[config.mk]
export PLATFORM = asap7
export DESIGN_NAME = instr_mem_server
export DESIGN_NICKNAME = d
export VERILOG_FILES = /design/src/rtl/instr_mem_server.sv
export SDC_FILE = /design/constraint.sdc
export NUM_CORES = 2
export LEC_CHECK = 0
export ABC_CLOCK_PERIOD_IN_PS = 399
export BUFFER_PORTS_ARGS = -buffer_cell BUFx2_ASAP7_75t_R
export CAP_MARGIN = 20
export CORE_MARGIN = 1.5
export CORE_UTILIZATION = 65
export CORNER = BC
export DETAILED_ROUTE_END_ITERATION = 8
export GPL_ROUTABILITY_DRIVEN = 0
export PLACE_DENSITY_LB_ADDON = 0.1
export SLEW_MARGIN = 5
export SYNTH_ARGS = -nofsm -noshare
export SYNTH_HDL_FRONTEND = slang
export SYNTH_SLANG_ARGS = --single-unit
[constraint.sdc]
# times in ps, capacitances in fF
create_clock -name CLK -period 399 [get_ports CLK]
set_clock_uncertainty 10 [all_clocks]
set_input_delay 39.9 -clock CLK [delete_from_list [all_inputs] [get_ports CLK]]
set_output_delay 39.9 -clock CLK [all_outputs]
set_load 3 [all_outputs]
[src/rtl/instr_mem_server.sv]
// Fetch-side instruction memory: a loader FSM fills the program RAM after reset, then serves
// registered 1-cycle reads. Reads of unloaded or out-of-range addresses return HALT_INSTR and flag a fault.
module instr_mem_server #(
   parameter int unsigned        ADDR_W     = 8,
   parameter int unsigned        INSTR_W    = 9,
   parameter logic [INSTR_W-1:0] HALT_INSTR = {INSTR_W{1'b1}}
) (
   input  logic               CLK,
   input  logic               reset_ctrl,
   input  logic [15:0]        instr_addr,
   input  logic               load_en,
   input  logic [INSTR_W-1:0] load_data,
   input  logic               load_last,
   output logic [INSTR_W-1:0] instr_out,
   output logic               instr_valid,
   output logic               loading,
   output logic               addr_fault,
   output logic [ADDR_W:0]    load_count
);

   localparam int unsigned       DEPTH    = 2**ADDR_W;
   localparam logic [ADDR_W-1:0] LAST_IDX = {ADDR_W{1'b1}};

   typedef enum logic [1:0] {S_IDLE, S_LOAD, S_RUN} state_t;

   state_t               state_q, state_d;
   logic [ADDR_W-1:0]    wr_ptr_q, wr_ptr_d;
   logic [ADDR_W:0]      count_q, count_d;
   logic [INSTR_W-1:0]   instr_q, instr_d;
   logic                 valid_q, valid_d;
   logic                 fault_q, fault_d;
   logic                 wr_en;
   logic [INSTR_W-1:0]   mem_q [DEPTH];

   logic [ADDR_W-1:0]    addr_idx;
   logic                 addr_hi_nz;
   logic                 rd_fault;

   assign addr_idx   = instr_addr[ADDR_W-1:0];
   assign addr_hi_nz = (instr_addr >> ADDR_W) != 16'd0;
   // Unloaded words are unreachable: anything at or past load_count faults.
   assign rd_fault   = addr_hi_nz | ({1'b0, addr_idx} >= count_q);

   always_comb begin
      state_d  = state_q;
      wr_ptr_d = wr_ptr_q;
      count_d  = count_q;
      instr_d  = HALT_INSTR;
      valid_d  = 1'b0;
      fault_d  = 1'b0;
      wr_en    = 1'b0;
      case (state_q)
         S_IDLE, S_LOAD: begin
            if (load_en) begin
               wr_en   = 1'b1;
               count_d = count_q + 1'b1;
               if (wr_ptr_q != LAST_IDX) begin
                  wr_ptr_d = wr_ptr_q + 1'b1;
               end
               // A write into the final slot ends loading even without load_last.
               state_d = (load_last || (wr_ptr_q == LAST_IDX)) ? S_RUN : S_LOAD;
            end
         end
         S_RUN: begin
            instr_d = rd_fault ? HALT_INSTR : mem_q[addr_idx];
            valid_d = 1'b1;
            fault_d = rd_fault;
         end
         default: state_d = S_IDLE;
      endcase
   end

   always_ff @(posedge CLK) begin
      if (reset_ctrl) begin
         state_q  <= S_IDLE;
         wr_ptr_q <= '0;
         count_q  <= '0;
         instr_q  <= HALT_INSTR;
         valid_q  <= 1'b0;
         fault_q  <= 1'b0;
      end else begin
         state_q  <= state_d;
         wr_ptr_q <= wr_ptr_d;
         count_q  <= count_d;
         instr_q  <= instr_d;
         valid_q  <= valid_d;
         fault_q  <= fault_d;
      end
   end

   // RAM is deliberately not reset; load_count gates every read.
   always_ff @(posedge CLK) begin
      if (wr_en && !reset_ctrl) begin
         mem_q[wr_ptr_q] <= load_data;
      end
   end

   assign instr_out   = instr_q;
   assign instr_valid = valid_q;
   assign addr_fault  = fault_q;
   assign loading     = (state_q != S_RUN);
   assign load_count  = count_q;

endmodule

==> results.yml <==
status:
  outcome: "completed"
cells_and_area:
  mostFrequentLayoutCells: "AO21x1 (2715), NOR2x1 (2357), DFFHQNx1 (2334), NAND2x1 (864), OA211x2 (475)"
  fin_nets: 11417
  drive_gt1_share_pct: 21.4
  area_growth_pct: 2.91
  fin_area_um2: 1610
  fill_cells: 11691
  diodes: 0
  fin_util_pct: 67.2
  final_common_cell: "AO21x1"
logic_synthesis:
  ys_top_cells_by_area: "DFFHQNx1 (43%), AO21x1 (15%), NOR2x1 (13%)"
  ys_types: 42
  seq_area_frac_synth_pct: 43.5
  yosysTopAreaCellShare_pct: 43.5
  syn_avg_cell_area_um2: 0.132
  syn_nets: 11888
  ys_ff_latch: 2334
  yosys_warnings: 1
  syn_area_um2: 1570
  synthCells: 11859
  yosys.area.top_type: "DFFHQNx1"
clock_network:
  cts_tree: "built"
  cts.clk_slew.worst_paths_ps: 20
  clock_sinks: 2334
  clock_path_buffers: 3
  cts-root-buf: "BUFx16f"
  insertion_delay_ps: 89
  cts_made_buffers: 115
  h-tree-depth: 3
  cts-resized-gates: 0
critical_path:
  critPathMaxStageDelay_ps: 68
  startpoint_type: "flip-flop"
  r2r_end: "mem_q[75][3]$_DFFE_PP_"
  crit_fanout: 18
  critical_path_buf_inv_count: 1
  crit_chain: "NOR2x1 > NAND2x1 > BUFx6f > NOR2x1 > NOR2x1 > AO21x1"
  required_ps: 461
  crit_family: "simple AND/OR/NAND/NOR gates"
  r2r-start: "wr_ptr_q[0]$_SDFFE_PP0P_"
  timing.reg2reg.setup_slack_ps: 54
  cpMostUsedCell: "NOR2x1"
  worst_path_max_delay_cell: "NOR2x1"
  ff2ff_path_depth: 6
  crit_arrival_ps: 407
  crit_type: "flip-flop to flip-flop"
  worstSetupEndpointType: "flip-flop"
min_path:
  hold_depth: 4
  worstHoldEndpoint: "mem_q[61][3]$_DFFE_PP_"
  hp-class: "input port to flip-flop"
  hold_start: "load_data[3]"
routing:
  routedWlPerCell_um: 3.24
  wirelength_mm: 38.7
  dr.pass1.iters: 6
  final_antenna_net_count: 0
  drtIter0Drc: 3176
  via_per_inst: 8.96
  num_vias: 107041
  drc: 0
power:
  p_leak_nw: 1050
  powerDensity_nw_per_um2: 11500
  vdd_drop_max_mv: 12.3
  finalPower_mw: 18.5
die:
  die_area_um2: 2710
  core_area_um2: 2400
  die_h_um: 52.1
  die_w_um: 52.1
  row_count: 181
  start_util_pct: 65.3
  num_io_pins: 50
placed_design:
  pre_cts_ws_ps: 43.5
  post_dp_cell_area_um2: 1540
  io_buffers: 49
  dp_hpwl_mm: 24.9
grt:
  grt_pass1_wl_mm: 56.3
  grt_max_degree: 71
  grt_usage_pct: 16.5
  grt_util_m3_pct: 33.8
  top_usage_layer: "M2"
  grt_util_m2_pct: 39.7
  grt_overflow: 0
  use_m4_pct: 4.38
  grt_pass1_vias: 92330
sta:
  hold_viol_final: 0
  fin_crit_ps: 345
  setup_violations: 0
  worst_slew_pin_slew_ps: 235
  period_share_pct: 86.5
  fmax_mhz: 2900
  slew_headroom_pct: 26.6
  final_max_slew_viol_count: 0
  grt_setup_unrepaired: "false"
  setup_ws_ps: 53.7
  timing.setup.tns_ps: 0
run:
  drv_cap: 0
[worst register-to-register path: stages (launching register included)]
cell and delay (ps):
DFFHQNx1 60, NOR2x1 49, NAND2x1 53, BUFx6f 26, NOR2x1 91, NOR2x1 24, AO21x1 15
[cell families after synthesis]
family | Yosys count | share of synthesized area, %
AOI/OAI and AO/OA | 3984 | 26.2
xor gates and xnor gates | 7 | 0.0717
adders and majority gates | 2 | 0.0168
buffers and inverters | 1298 | 6.00
DFF | 2334 | 43.5
and+or+nand+nor | 4234 | 24.2
[registers in the layout, summed over array words and instances (netlist names)]
signal       count
mem_q         2304
instr_out        9
load_count       9
wr_ptr_q         8
state_q          2
addr_fault       1
instr_valid      1
[where the power goes]
group / internal (mW) / switching, mW
clock network: 4.86 / 3.23
registers: 8.89 / 0.0590
logic: 0.582 / 0.871
[worst max-delay path by stage]
stage	from	cells past startpoint	endpoint	slack, ps
6_report	wr_ptr_q[0]$_SDFFE_PP0P_	6	mem_q[75][3]$_DFFE_PP_	54
4_1_cts	wr_ptr_q[0]$_SDFFE_PP0P_	6	mem_q[71][3]$_DFFE_PP_	72
2_1_floorplan	instr_addr[0]	11	instr_out[0]$_SDFF_PP1_	143
5_1_grt	wr_ptr_q[0]$_SDFFE_PP0P_	6	mem_q[75][5]$_DFFE_PP_	51
3_3_place_gp	instr_addr[0]	10	instr_out[3]$_SDFF_PP1_	41
3_5_place_dp	instr_addr[0]	10	instr_out[3]$_SDFF_PP1_	43
[layer usage]
layer,vias up,wire (um)
M1,39212,-
M2,59225,13500
M3,8057,18800
M4,537,5600
M5,8,762
M6,2,6
M7,-,0
[synth_stat cells, drive strengths merged]
| master | number |
|---|---|
| AO21 | 2715 |
| NOR2 | 2470 |
| DFFHQN | 2334 |
| BUF | 1067 |
| NAND2 | 865 |
| OA211 | 475 |
| OR2 | 422 |
| AND2 | 385 |
| AOI211 | 281 |
| INV | 231 |
| AO33 | 158 |
| OAI21 | 153 |
| OA33 | 132 |
| OA21 | 47 |
| AND3 | 40 |
| OR4 | 26 |
| OR3 | 9 |
| NAND3 | 8 |
| XNOR2 | 6 |
| AO221 | 5 |
| OAI22 | 5 |
| AND5 | 4 |
| OA221 | 4 |
| OA22 | 3 |
| OR5 | 3 |
| AND4 | 2 |
| AOI21 | 2 |
| MAJ | 2 |
| OA31 | 2 |
| AO22 | 1 |
| AO32 | 1 |
| XOR2 | 1 |
[final cells by class]
type	instances	area, um2	area share (%)
Inverter	231	10.4	0.644
Timing Repair Buffer	479	47.7	2.96
Sequential cell	2334	681	42.3
Multi-Input combinational cell	8227	791	49.1
Clock buffer	184	64.3	3.99
Tap cell	453	13.2	0.820
Clock inverter	33	3.88	0.241
[repair_timing]
action / 4_1_cts / 5_1_grt
endpoints found under the hold margin: 393 / 0
setup endpoints to repair: 0 / 0
setup buffers: 0 / 0
hold buffers: 49 / 0
[through the flow]
step                      cells  hold slack (ps)
final                     11941             18.5
after global routing      11941             10.6
after CTS                 11941             2.03
after detailed placement  11675             34.3
after global placement    11675             34.0
after floorplan           11859             26.2
(Power assumes the default switching activity.)
